**src/rtl/ser_pkg.sv**
```systemverilog
// Shared types and constants for the bit serializer.
package ser_pkg;

  typedef enum logic [1:0] {
    IDLE   = 2'd0,
    DATA   = 2'd1,
    PARITY = 2'd2
  } ser_state_t;

  localparam int unsigned DEFAULT_WIDTH = 8;

endpackage : ser_pkg

```
**src/rtl/bit_serializer.sv**
```systemverilog
// Parallel-to-serial converter with a valid/ready accept port.
// Optional even-parity trailer bit when BIT_SERIALIZER_PARITY_EN is defined.
module bit_serializer
  import ser_pkg::*;
#(
  parameter int unsigned WIDTH     = DEFAULT_WIDTH,
  parameter int unsigned MSB_FIRST = 1
) (
  input  logic             clk,
  input  logic             rst_n,
  input  logic [WIDTH-1:0] din,
  input  logic             din_valid,
  output logic             din_ready,
  output logic             ser_out,
  output logic             ser_valid,
  output logic             frame_start,
  output logic             busy
);

  localparam int unsigned     CW       = $clog2(WIDTH);
  localparam logic [CW-1:0]   LAST_CNT = CW'(WIDTH - 1);

  ser_state_t       state_q, state_d;
  logic [CW-1:0]    bit_cnt_q, bit_cnt_d;
  logic [WIDTH-1:0] shreg_q, shreg_d;
  logic             ser_out_q, ser_out_d;
  logic             ser_valid_q, ser_valid_d;
  logic             frame_start_q, frame_start_d;
  logic             busy_q, busy_d;
  // Holds din_ready low until the first clock edge after reset release.
  logic             ready_en_q;
  logic             accept;
`ifdef BIT_SERIALIZER_PARITY_EN
  logic             parity_q, parity_d;
`endif

  // Ready depends only on registered state: idle, or the last bit of a frame.
  always_comb begin
    din_ready = 1'b0;
    if (ready_en_q) begin
      case (state_q)
        IDLE:    din_ready = 1'b1;
`ifdef BIT_SERIALIZER_PARITY_EN
        PARITY:  din_ready = 1'b1;
`else
        DATA:    din_ready = (bit_cnt_q == LAST_CNT);
`endif
        default: din_ready = 1'b0;
      endcase
    end
  end

  assign accept = din_valid && din_ready;

  // Next-state, shift and counter logic; outputs are derived from the next
  // values so that the registered outputs line up with the new state.
  always_comb begin
    state_d   = state_q;
    bit_cnt_d = bit_cnt_q;
    shreg_d   = shreg_q;
`ifdef BIT_SERIALIZER_PARITY_EN
    parity_d  = parity_q;
`endif
    case (state_q)
      DATA: begin
        if (bit_cnt_q != LAST_CNT) begin
          bit_cnt_d = bit_cnt_q + 1'b1;
          shreg_d   = (MSB_FIRST != 0) ? {shreg_q[WIDTH-2:0], 1'b0}
                                       : {1'b0, shreg_q[WIDTH-1:1]};
        end else begin
`ifdef BIT_SERIALIZER_PARITY_EN
          state_d = PARITY;
`else
          state_d = IDLE;
`endif
        end
      end
`ifdef BIT_SERIALIZER_PARITY_EN
      PARITY:  state_d = IDLE;
`endif
      default: state_d = IDLE;
    endcase
    // A same-edge accept (from IDLE or the final bit) overrides the above.
    if (accept) begin
      state_d   = DATA;
      bit_cnt_d = '0;
      shreg_d   = din;
`ifdef BIT_SERIALIZER_PARITY_EN
      parity_d  = ^din;
`endif
    end

    ser_valid_d   = (state_d != IDLE);
    busy_d        = (state_d != IDLE);
    frame_start_d = (state_d == DATA) && (bit_cnt_d == '0);
    ser_out_d     = 1'b0;
    if (state_d == DATA) begin
      ser_out_d = (MSB_FIRST != 0) ? shreg_d[WIDTH-1] : shreg_d[0];
    end
`ifdef BIT_SERIALIZER_PARITY_EN
    else if (state_d == PARITY) begin
      ser_out_d = parity_d;
    end
`endif
  end

  // FSM state, datapath and registered outputs.
  always_ff @(posedge clk or negedge rst_n) begin
    if (!rst_n) begin
      state_q       <= IDLE;
      bit_cnt_q     <= '0;
      shreg_q       <= '0;
      ser_out_q     <= 1'b0;
      ser_valid_q   <= 1'b0;
      frame_start_q <= 1'b0;
      busy_q        <= 1'b0;
      ready_en_q    <= 1'b0;
`ifdef BIT_SERIALIZER_PARITY_EN
      parity_q      <= 1'b0;
`endif
    end else begin
      state_q       <= state_d;
      bit_cnt_q     <= bit_cnt_d;
      shreg_q       <= shreg_d;
      ser_out_q     <= ser_out_d;
      ser_valid_q   <= ser_valid_d;
      frame_start_q <= frame_start_d;
      busy_q        <= busy_d;
      ready_en_q    <= 1'b1;
`ifdef BIT_SERIALIZER_PARITY_EN
      parity_q      <= parity_d;
`endif
    end
  end

  assign ser_out     = ser_out_q;
  assign ser_valid   = ser_valid_q;
  assign frame_start = frame_start_q;
  assign busy        = busy_q;

endmodule : bit_serializer
```
**config.mk**
```make
export PLATFORM = asap7
export DESIGN_NAME = bit_serializer
export DESIGN_NICKNAME = d
export VERILOG_FILES = /design/src/rtl/ser_pkg.sv /design/src/rtl/bit_serializer.sv
export SDC_FILE = /design/constraint.sdc
export NUM_CORES = 1
export LEC_CHECK = 0
export BUFFER_PORTS_ARGS = -buffer_cell BUFx2_ASAP7_75t_R
export CAP_MARGIN = 20
export CORE_MARGIN = 1
export CORE_UTILIZATION = 44
export CORNER = TC
export CTS_CLUSTER_DIAMETER = 15
export DETAILED_ROUTE_END_ITERATION = 10
export PLACE_DENSITY = 0.71
export SLEW_MARGIN = 10
export SYNTH_ARGS = -nofsm -noshare
export SYNTH_HDL_FRONTEND = slang
export SYNTH_SLANG_ARGS = --single-unit
```
**constraint.sdc**
```tcl
# times in ps, capacitances in fF
create_clock -name clk -period 300 [get_ports clk]
set_clock_uncertainty 20 [all_clocks]
set_input_delay 0 -clock clk [delete_from_list [all_inputs] [get_ports clk]]
set_output_delay 0 -clock clk [all_outputs]
set_load 2 [all_outputs]
```
== Yosys cells after proc, flatten, opt, wreduce, memory -nomap -nowiden ==
Index checks and enable logic that the tools add are counted.

* Equality and inequality tests: 4
* Reductions and logical operators: 8
* Multiplexer cells: 12
* $add $sub $neg: 1

{| class="wikitable"
|+ Operators with widths
! operator !! number
|-
| $mux 8 || 3
|-
| $mux 3 || 3
|-
| $mux 2 || 3
|-
| $reduce_bool 2->1 || 3
|-
| $eq 2x1->1 const B || 2
|-
| $add 3x1->3 const B || 1
|-
| $eq 3x3->1 const B || 1
|-
| $logic_not 3->1 || 1
|-
| $ne 3x3->1 const B || 1
|-
| $logic_and 1x1->1 || 2
|-
| $logic_not 2->1 || 1
|-
| $mux 1 || 2
|-
| $pmux 1 s2 || 1
|-
| $reduce_and 2->1 || 1
|}

* Flip-flop bits (word level): 17
* Word-level logic and storage cells: 33
* Output and inout bits: 5
* Input bits: 11

== Longest topological paths before layout ==
Gate-level depths: netlist of the first run.

* Depth after elaboration: 7
* Depth in mapped cells: 5
* Mapped depth without buffers: 3

== Worst setup path after synthesis of the first run ==
Ideal clock, no wire load.

* Path type: register to register
* From: reg bit_cnt_q[0]
* To: reg shreg_q[2]
* Cell stages (with the launch flop): 6
* Library setup time: 20.8 ps
* Slack: 60.1 ps
* Buffers on the path: 2
* Data arrival time: 199.2 ps
* Cells stage by stage: DFFASRHQNx1 OR3x1 BUFx6f AOI211x1 BUFx6f AO221x2

* Cells in the longest elaborated chain, start to end: 6
* Elaborated cells on any way between the ends: 9
* Classes of those cells: eq/ne: 2; mux: 3; reduce/logical: 4

{| class="wikitable"
|+ RTL lines
! element !! RTL line !! text
|-
| start, declared || bit_serializer.sv:24 || <nowiki>logic [CW-1:0] bit_cnt_q, bit_cnt_d;</nowiki>
|-
| start signal, assigned || bit_serializer.sv:123 || <nowiki>bit_cnt_q <= bit_cnt_d;</nowiki>
|-
| $eq 3x3->1 || bit_serializer.sv:46 || <nowiki>DATA: din_ready = (bit_cnt_q == LAST_CNT);</nowiki>
|-
| $pmux 1 s2 || bit_serializer.sv:41 || <nowiki>case (state_q)</nowiki>
|-
| $mux 1 || bit_serializer.sv:40 || <nowiki>if (ready_en_q) begin</nowiki>
|-
| $logic_and 1x1->1 || bit_serializer.sv:53 || <nowiki>assign accept = din_valid && din_ready;</nowiki>
|-
| $reduce_bool 2->1 (no line) || - ||
|-
| $reduce_and 2->1 (no line) || - ||
|-
| end signal, assigned || bit_serializer.sv:124 || <nowiki>shreg_q <= shreg_d;</nowiki>
|-
| end, declared || bit_serializer.sv:25 || <nowiki>logic [WIDTH-1:0] shreg_q, shreg_d;</nowiki>
|}

Parallel ways exist; a longest one is shown, timed or not.
A chain may end at the register's enable or synchronous reset.

== Final worst setup path of the first run ==
* From: reg bit_cnt_q[0]
* To: out din_ready

* Cells in the longest elaborated chain, start to end: 3

{| class="wikitable"
|+ RTL lines
! element !! RTL line !! text
|-
| $eq 3x3->1 || bit_serializer.sv:46 ||
|-
| $pmux 1 s2 || bit_serializer.sv:41 ||
|-
| $mux 1 || bit_serializer.sv:40 ||
|-
| end, declared || bit_serializer.sv:13 || <nowiki>output logic din_ready,</nowiki>
|}

No other way between the ends.

==> impl_metrics.py, run 1 <==
metrics = {
    "outcome": {
        "status": "complete, no violations",
    },
    "sta": {
        "hold_ws_ps": 5.110,
        "period_needed_ps": 281.1,
        "setup_violations": 0,
        "slew_violations": 0,
        "period_share": 0.9371,
        "worst_pin_slew_ps": 69.13,
        "slew_headroom": 0.7840,
        "max_freq_ghz": 3.557,
        "finalHoldViolations": 0,
        "fin_tns_setup_ps": 0,
        "layout_setup_ws_ps": 18.86,
        "rsz0062_at_grt": "false",
    },
    "cts": {
        "clk_pin_slew_ps": 26,
        "cts_buffer_depth": 2,
        "cts_made_buffers": 3,
        "cts_tree": "built",
        "root_buffer": "BUFx2",
        "insertion_delay_ps": 43,
        "htree_levels": 1,
        "cts.sink_count": 14,
    },
    "floorplanning": {
        "core_um2": 22.31,
        "io_pins": 16,
        "die_area_um2": 48.09,
        "die_w_um": 6.935,
        "fp-row-count": 17,
        "start_util": 0.4804,
        "die_height_um": 6.935,
    },
    "pwr": {
        "p_leak_nw": 10.04,
        "internal_power_w": 0.0001863,
        "cellPowerDensity_nw_per_um2": 18360,
        "switching_share": 0.3550,
        "vdd_drop_max_v": 0.005813,
        "p_sw_w": 0.0001025,
        "pwr-share-comb": 0.520,
        "p_clk_frac": 0.135,
        "pwr-share-seq": 0.344,
    },
    "routing": {
        "dr_total_vias": 874,
        "viasPerCell": 5.297,
        "drc_errors": 0,
        "drtIter0Drc": 25,
        "ant_nets": 0,
        "route.layer.m2.wl_um": 78,
        "wl_m4_um": 15,
        "finalWirelength_um": 206,
        "first_pass_iters": 2,
        "wl_per_cell_um": 1.248,
        "wl_m3_um": 104,
    },
    "worst_hold_path": {
        "hold_class": "primary input to register",
        "whs_path_depth": 5,
        "hp-start": "din[7]",
        "hold_end": "ser_out$_DFF_PN0_",
    },
    "logic_synthesis": {
        "synth_xor_area_frac": 0,
        "synth_compound_area_frac": 0.2490,
        "yosys.area_share.simple": 0.1469,
        "ys_warn_count": 1,
        "syn_area_per_cell_um2": 0.1509,
        "synth_comb_area_leader": "compound AO/OA/AOI/OAI gates",
        "ys_seq_area_frac": 0.4952,
        "synthCells": 71,
        "syn_area_um2": 10.72,
        "ys_types": 18,
        "synth_seq_cells": 14,
        "synthAdderAreaFrac": 0,
    },
    "placed_design": {
        "place_ws_ps": 36.04,
        "hpwl_um": 136.2,
        "place_congestion": 0.4796,
        "port_buffers": 15,
        "dp.cells": 131,
    },
    "worst_setup_path": {
        "r2r.worst_path.cells": 4,
        "worst-r2r-setup-slack_ps": 32,
        "cp.arrival_ps": 261,
        "r2r-end": "shreg_q[3]$_DFFE_PN0P_",
        "critPathLaunchType": "register",
        "cp.required_ps": 280,
        "critPathKind": "register to primary output",
        "cp_max_fo": 9,
        "worstReg2RegStart": "bit_cnt_q[0]$_DFF_PN0_",
        "crit_path_end_kind": "primary output",
    },
    "global_routing": {
        "grt_util_all_layers": 0.05489,
        "grt_max_degree": 15,
        "grt_pass1_wl_um": 336,
        "first_global_vias": 830,
        "gr-total-overflow": 0,
    },
    "final_layout": {
        "seqCellArea_um2": 5.307,
        "multi_input_area_um2": 4.316,
        "num-fill-cells": 115,
        "final_cells": 165,
        "fin_nets": 143,
        "final_layout_size_suffix_gt1_frac": 0.5115,
        "utilization": 0.7052,
        "syn_to_final_growth_pct": 46.81,
        "diodes": 0,
    },
    "job": {
        "maxCapViolCount": 0,
    },
}
-- registers in the layout (all words and copies together), names as in the netlist --
| name | flops |
|---|---|
| bit_cnt_q | 3 |
| frame_start | 1 |
| ser_out | 1 |
| ready_en_q | 1 |
| shreg_q | 7 |
| state_q | 1 |
-- kinds of logic (layout without fill, tap and decap cells) --
logic type      Yosys count  after routing
other cells               1             15
flops                    14             14
compound gates           20             20
simple gates             17             17
buf+inv                  19             65
-- how the worst max path moves through the flow --
stage                           startpoint  slack [ps]                     end
global route        bit_cnt_q[0]$_DFF_PN0_           9               din_ready
detailed placement  bit_cnt_q[0]$_DFF_PN0_          36  shreg_q[5]$_DFFE_PN0P_
finish              bit_cnt_q[0]$_DFF_PN0_          19               din_ready
CTS                 bit_cnt_q[0]$_DFF_PN0_           7               din_ready
global placement    bit_cnt_q[0]$_DFF_PN0_          39  shreg_q[5]$_DFFE_PN0P_
floorplan           bit_cnt_q[0]$_DFF_PN0_          60  shreg_q[2]$_DFFE_PN0P_
-- through the flow --
stage | instance area [um^2] | power [W]
after global routing | 15.73 | 0.0003002
after floorplan | 11.33 | 0.0002123
after CTS | 15.72 | 0.0002880
after detailed placement | 13.08 | 0.0002276
final | 15.73 | 0.0002888
after global placement | 13.08 | 0.0002263
-- critical path: stages (launching register included) --
cell and delay (ps):
DFFASRHQNx1 78, OR3x2 58, NAND2x2 33, AND2x2 29, BUFx2 20
-- power groups by stage --
stage          combinational [W]  clock [W]  sequential, W
2_1_floorplan           0.000113          0      0.0000990
3_3_place_gp            0.000126          0       0.000101
3_5_place_dp            0.000126          0       0.000101
4_1_cts                 0.000149  0.0000399      0.0000994
5_1_grt                 0.000158  0.0000417       0.000101
6_report                0.000150  0.0000391      0.0000994
-- cells in the mapped netlist --
cell	number	area, um^2
AND2x2	1	0.08748
AND3x1	7	0.6124
AND4x1	1	0.1021
AO21x1	4	0.3499
AO221x2	4	0.6415
AO31x2	2	0.4666
AOI211x1	2	0.3499
AOI21x1	1	0.1166
BUFx2	3	0.2187
BUFx6f	2	0.2916
DFFASRHQNx1	14	5.307
INVx1	14	0.6124
NAND2x1	3	0.2624
NOR3x1	1	0.1604
OA211x2	2	0.2333
OA21x2	5	0.5103
OR3x1	4	0.3499
TIEHIx1	1	0.04374
-- final cells by class --
type,instances,share of cell area
multi-input combinational,37,0.2743
timing repair buffer,47,0.2196
tap,34,0.06302
inverter,14,0.03892
tie,15,0.04171
sequential,14,0.3373
clock buffer,4,0.02502
-- layout by cell type, fill, tap and decap left out, types with 2 or more instances in the layout --
cell type	netlist	layout
OA21x2	5	5
AOI211x1	2	2
BUFx2	3	48
AO21x1	4	4
AND3x1	7	7
BUFx3	0	2
OR3x1	4	3
AO31x2	2	2
OA211x2	2	2
DFFASRHQNx1	14	14
TIEHIx1	1	15
AO221x2	4	4
NAND2x1	3	2
INVx1	14	14
-- what timing repair did --
item / 4_1_cts / 5_1_grt
setup endpoints to repair: 1 / 1
setup buffers: 0 / 0
endpoints found under the hold margin: 23 / 0
resized for setup: 1 / 1
hold buffers: 30 / 0
-- metal layers --
metal  vias to the layer above  part of all wire  GRT usage
M1                         345                 -          -
M3                          43              0.50     0.1130
M7                           -                 0          0
M2                         476              0.38     0.1081
M4                          10             0.073    0.01801
M6                           0                 0          0
M5                           0             0.039    0.02890
Note: power is estimated with default switching activity, not from simulation.
==> run 2: changes to the inputs <==
- CORE_ASPECT_RATIO: not set -> 2
- CORE_UTILIZATION: 44 -> 30
- PLACE_DENSITY: 0.71 -> 0.54
==> run 2 against run 1 <==
  * Combinational power is essentially flat
  * Maximum frequency fell by 1.1%
  * Clock power rose by 2%
  * Setup slack worse by 3.1 ps
  * Sequential power barely moved
  * Worst hold slack about the same
  * Die area rose by 35%
  * First-iteration DRC count decreased by 68%
  * Critical path type unchanged
  * Critical endpoint unchanged
  * Largest power group unchanged
==> impl_metrics.py, run 2 (synthesized netlist as in run 1, its figures left out) <==
metrics = {
    "outcome": {
        "status": "complete, no violations",
    },
    "final_layout": {
        "final_common_cell": "BUFx2",
        "largest_register": "shreg_q",
        "num-fill-cells": 211,
        "syn_to_final_growth_pct": 54.56,
        "fin_nets": 144,
        "largestRegisters": "shreg_q (7), bit_cnt_q (3)",
        "final_cell_mix": "48 x BUFx2, 15 x TIEHIx1, 14 x INVx1, 14 x DFFASRHQNx1, 7 x AND3x1",
        "largest_register_ffs": 7,
        "final_layout_size_suffix_gt1_frac": 0.5000,
        "diodes": 0,
    },
    "worst_setup_path": {
        "cp.required_ps": 280,
        "cp_max_fo": 9,
        "slowest_delay_ps": 78,
        "critPathKind": "register to primary output",
        "worstPathCellList": "OR3x1 -> NAND2x1 -> AND2x2 -> BUFx2",
        "critPathBufInv": 1,
        "worst-r2r-setup-slack_ps": 39,
        "worst_path_dominant_cell_family": "simple AND/OR/NAND/NOR gates",
        "critPathLaunchType": "register",
        "cp.arrival_ps": 264,
        "worstReg2RegStart": "bit_cnt_q[0]$_DFF_PN0_",
        "r2r-end": "shreg_q[2]$_DFFE_PN0P_",
        "r2r.worst_path.cells": 4,
        "crit_slowest_cell": "DFFASRHQNx1",
        "crit_path_end_kind": "primary output",
    },
    "cts": {
        "clk_pin_slew_ps": 28,
        "cts_made_buffers": 3,
        "cts_buffer_depth": 2,
        "root_buffer": "BUFx2",
        "ctsResizeCount": 0,
        "cts_tree": "built",
        "insertion_delay_ps": 43,
        "holdBufCountCts": 30,
        "cts.sink_count": 14,
        "post-cts-setup-buffers": 0,
        "htree_levels": 1,
    },
    "pwr": {
        "p_leak_nw": 10.09,
        "vdd_drop_max_v": 0.004401,
        "cellPowerDensity_nw_per_um2": 17440,
    },
    "routing": {
        "dr_total_vias": 849,
        "first_pass_iters": 4,
        "viasPerCell": 4.376,
        "ant_nets": 0,
        "wl_per_cell_um": 1.057,
        "drc_errors": 0,
        "finalWirelength_um": 205,
        "drtIter0Drc": 8,
    },
    "sta": {
        "period_share": 0.9474,
        "hold_ws_ps": 5.082,
        "layout_setup_ws_ps": 15.77,
        "max_freq_ghz": 3.518,
        "worst_pin_slew_ps": 76.56,
        "slew_violations": 0,
        "setup_violations": 0,
        "fin_tns_setup_ps": 0,
        "finalHoldViolations": 0,
        "period_needed_ps": 284.2,
        "rsz0062_at_grt": "false",
        "slew_headroom": 0.7608,
    },
    "floorplanning": {
        "die_w_um": 6.226,
        "core_um2": 34.80,
        "start_util": 0.3079,
        "fp-row-count": 31,
        "io_pins": 16,
        "die_height_um": 10.45,
        "die_area_um2": 65.07,
    },
    "global_routing": {
        "gr-total-overflow": 0,
        "grt_util_all_layers": 0.04342,
        "grt_pass1_wl_um": 355,
        "first_global_vias": 891,
        "grt_max_degree": 15,
    },
    "placed_design": {
        "place_congestion": 0.5450,
        "hpwl_um": 149,
        "port_buffers": 15,
        "place_ws_ps": 59.32,
    },
    "worst_hold_path": {
        "hold_end": "ser_out$_DFF_PN0_",
        "hold_class": "primary input to register",
        "hp-start": "din[7]",
        "whs_path_depth": 5,
    },
    "job": {
        "maxCapViolCount": 0,
    },
}
run 2: metrics by stage:
step	total power, W	area (um^2)	util	cells
after floorplan	0.0002123	11.33	-	85
after global placement	0.0002322	13.98	0.4018	160
after detailed placement	0.0002318	13.98	0.4018	160
after CTS	0.0002901	16.56	0.4759	194
after global routing	0.0003014	16.56	0.4759	194
final	0.0002888	16.56	0.4759	194
run 2: worst register-to-register path: cells and delay by family, from the launching register on:
family,cells,stage delay (ps)
AOI/OAI and AO/OA,1,41
DFF,1,78
and+or+nand+nor,2,90
buffers and inverters,1,19
run 2: where the power goes:
part	internal [W]	switching [W]	total, W	leakage [nW]
Clock	0.0000214	0.0000184	0.0000398	0.443
Combinational	0.0000812	0.0000683	0.000149	7.28
Sequential	0.0000846	0.0000149	0.0000996	2.37
Total	0.000187	0.000102	0.000289	10.1
run 2: worst max-delay path by stage:
stage	endpoint	startpoint	slack, ps	depth (start not counted)
finish	din_ready	bit_cnt_q[0]$_DFF_PN0_	16	4
global route	din_ready	bit_cnt_q[0]$_DFF_PN0_	5	4
CTS	din_ready	bit_cnt_q[0]$_DFF_PN0_	14	4
detailed placement	shreg_q[5]$_DFFE_PN0P_	bit_cnt_q[0]$_DFF_PN0_	59	3
global placement	shreg_q[5]$_DFFE_PN0P_	state_q[0]$_DFF_PN0_	57	4
floorplan	shreg_q[2]$_DFFE_PN0P_	bit_cnt_q[0]$_DFF_PN0_	60	5
run 2: cell type report:
cell class | count | area [um^2] | area share
clock buffer | 4 | 0.3937 | 0.02377
inverter | 14 | 0.6124 | 0.03697
multi-input combinational | 37 | 4.243 | 0.2562
sequential | 14 | 5.307 | 0.3204
tap | 62 | 1.808 | 0.1092
tie | 15 | 0.6561 | 0.03961
timing repair buffer | 48 | 3.543 | 0.2139
run 2: metal layers:
layer  wire length [um]  global-route usage
M2                   74             0.08848
M3                  105             0.08873
M4                   19             0.01725
M5                    5             0.01702
M6                    0                   0
M7                    0                   0
==> run 3: changes to the inputs <==
- REMOVE_ABC_BUFFERS: not set -> 1
==> run 3 against run 2 <==
  * Clock power shrank 3%
  * Sequential cell count is the same
  * Final cell count shrank 0.52%
  * Worst hold slack lost 3.0 ps
  * Largest power group unchanged
==> impl_metrics.py, run 3 (synthesized netlist as in run 1, its figures left out) <==
metrics = {
    "sta": {
        "rsz0062_at_grt": "false",
        "finalHoldViolations": 0,
        "worst_pin_slew_ps": 106.1,
        "period_share": 0.9461,
        "period_needed_ps": 283.8,
        "fin_tns_setup_ps": 0,
        "slew_violations": 0,
        "setup_violations": 0,
        "slew_headroom": 0.6683,
        "max_freq_ghz": 3.523,
    },
    "cts": {
        "post-cts-setup-buffers": 0,
        "cts.sink_count": 14,
        "cts_buffer_depth": 2,
        "root_buffer": "BUFx2",
        "insertion_delay_ps": 42,
        "cts_made_buffers": 3,
        "cts_tree": "built",
        "htree_levels": 1,
        "clk_pin_slew_ps": 25,
    },
    "final_layout": {
        "largestRegisters": "shreg_q (7), bit_cnt_q (3)",
        "fin_nets": 143,
        "final_common_cell": "BUFx2",
        "stdcell_area_um2": 16.49,
        "largest_register_ffs": 7,
        "largest_register": "shreg_q",
        "final_cell_mix": "47 x BUFx2, 15 x TIEHIx1, 14 x INVx1, 14 x DFFASRHQNx1, 7 x AND3x1",
        "final_layout_size_suffix_gt1_frac": 0.4962,
        "syn_to_final_growth_pct": 53.88,
        "diodes": 0,
        "utilization": 0.4738,
    },
    "placed_design": {
        "hpwl_um": 151.3,
        "place_congestion": 0.5359,
        "placed_area_um2": 13.98,
        "port_buffers": 15,
    },
    "routing": {
        "drtIter0Drc": 5,
        "first_pass_iters": 4,
        "finalWirelength_um": 205,
        "ant_nets": 0,
        "dr_total_vias": 839,
        "wl_m3_um": 108,
        "drc_errors": 0,
        "wl_per_cell_um": 1.062,
        "route.layer.m2.wl_um": 79,
        "viasPerCell": 4.347,
        "wl_m4_um": 14,
    },
    "worst_setup_path": {
        "cp_max_fo": 9,
        "crit_start": "bit_cnt_q[0]$_DFF_PN0_",
        "cp.arrival_ps": 264,
        "cp.required_ps": 280,
        "critPathLaunchType": "register",
        "critPathKind": "register to primary output",
        "crit_path_end_kind": "primary output",
        "worstReg2RegStart": "bit_cnt_q[0]$_DFF_PN0_",
    },
    "pwr": {
        "pwr-share-seq": 0.346,
        "vdd_drop_max_v": 0.003293,
        "p_leak_nw": 9.972,
        "pwr-share-comb": 0.519,
        "p_clk_frac": 0.135,
        "switching_share": 0.3493,
        "cellPowerDensity_nw_per_um2": 17380,
        "p_sw_w": 0.0001001,
        "internal_power_w": 0.0001865,
    },
    "global_routing": {
        "gr-total-overflow": 0,
        "grt_pass1_wl_um": 367,
        "grt_util_all_layers": 0.04434,
        "grt_max_degree": 15,
        "first_global_vias": 872,
    },
    "worst_hold_path": {
        "hold_class": "primary input to register",
        "hp-start": "din[1]",
    },
    "floorplanning": {
        "start_util": 0.3079,
        "die_height_um": 10.45,
        "core_um2": 34.80,
        "fp-row-count": 31,
        "die_area_um2": 65.07,
        "die_w_um": 6.226,
        "io_pins": 16,
    },
    "job": {
        "maxCapViolCount": 0,
    },
    "outcome": {
        "status": "complete, no violations",
    },
}
## run 3: changes by cell type in the layout (fill, tap and decap cells not counted), sizes merged
cell  delta
BUF      -1
## run 3: repair_timing
| item | in CTS | in global routing |
|---|---|---|
| hold buffers | 29 | 0 |
| resized for setup | 0 | 0 |
| setup endpoints to repair | 0 | 0 |
| hold endpoints to repair | 23 | 0 |
## run 3: layer usage
metal,vias to the layer above,share of wire,GRT usage
M7,-,0,0
M6,0,0,0
M5,0,0.015,0.01513
M4,7,0.068,0.01794
M3,33,0.53,0.09108
M2,454,0.39,0.09172
M1,345,-,-
## run 3: area by class of cell
type	instances	area, um^2
Timing Repair Buffer	47	3.470
Multi-Input combinational cell	37	4.243
Inverter	14	0.6124
Fill cell	211	18.31
Clock buffer	4	0.3937
Sequential cell	14	5.307
Tap cell	62	1.808
Tie cell	15	0.6561
## run 3: stage by stage
step | total power, W | hold WS, ps | cells | setup WS [ps]
after global placement | 0.0002306 | -11.42 | 160 | 39.39
final | 0.0002865 | 2.081 | 193 | 16.16
after CTS | 0.0002887 | 0.8689 | 193 | 14.58
after global routing | 0.0002989 | 0.1007 | 193 | 5.926
after floorplan | 0.0002006 | -41.16 | 80 | 32.70
after detailed placement | 0.0002312 | -11.78 | 160 | 36.69
## run 3: path summary, 6_finish.rpt
| kind | endpoint | slack [ps] | cells past startpoint |
|---|---|---|---|
| max | din_ready | 16 | 4 |
| min | shreg_q[1]$_DFFE_PN0P_ | 2 | 4 |
| max reg2reg | shreg_q[5]$_DFFE_PN0P_ | 19 | 4 |
| min reg2reg | bit_cnt_q[2]$_DFF_PN0_ | 44 | 1 |
| max in group asynchronous | ser_out$_DFF_PN0_ | 224 | 6 |
| min in group asynchronous | frame_start$_DFF_PN0_ | 15 | 6 |
## run 3: power by group through the flow
stage	clock, W	combinational, W	sequential, W
global route	0.0000413	0.000157	0.000100
finish	0.0000388	0.000149	0.0000991
CTS	0.0000399	0.000149	0.0000994
detailed placement	0	0.000130	0.000101
floorplan	0	0.000101	0.0000994
global placement	0	0.000130	0.000100
## run 3: worst max-delay path, stage by stage, from the launching register on
cell         delay [ps]
DFFASRHQNx1          76
OR3x1                45
NAND2x1              44
AND2x2               34
BUFx2                21
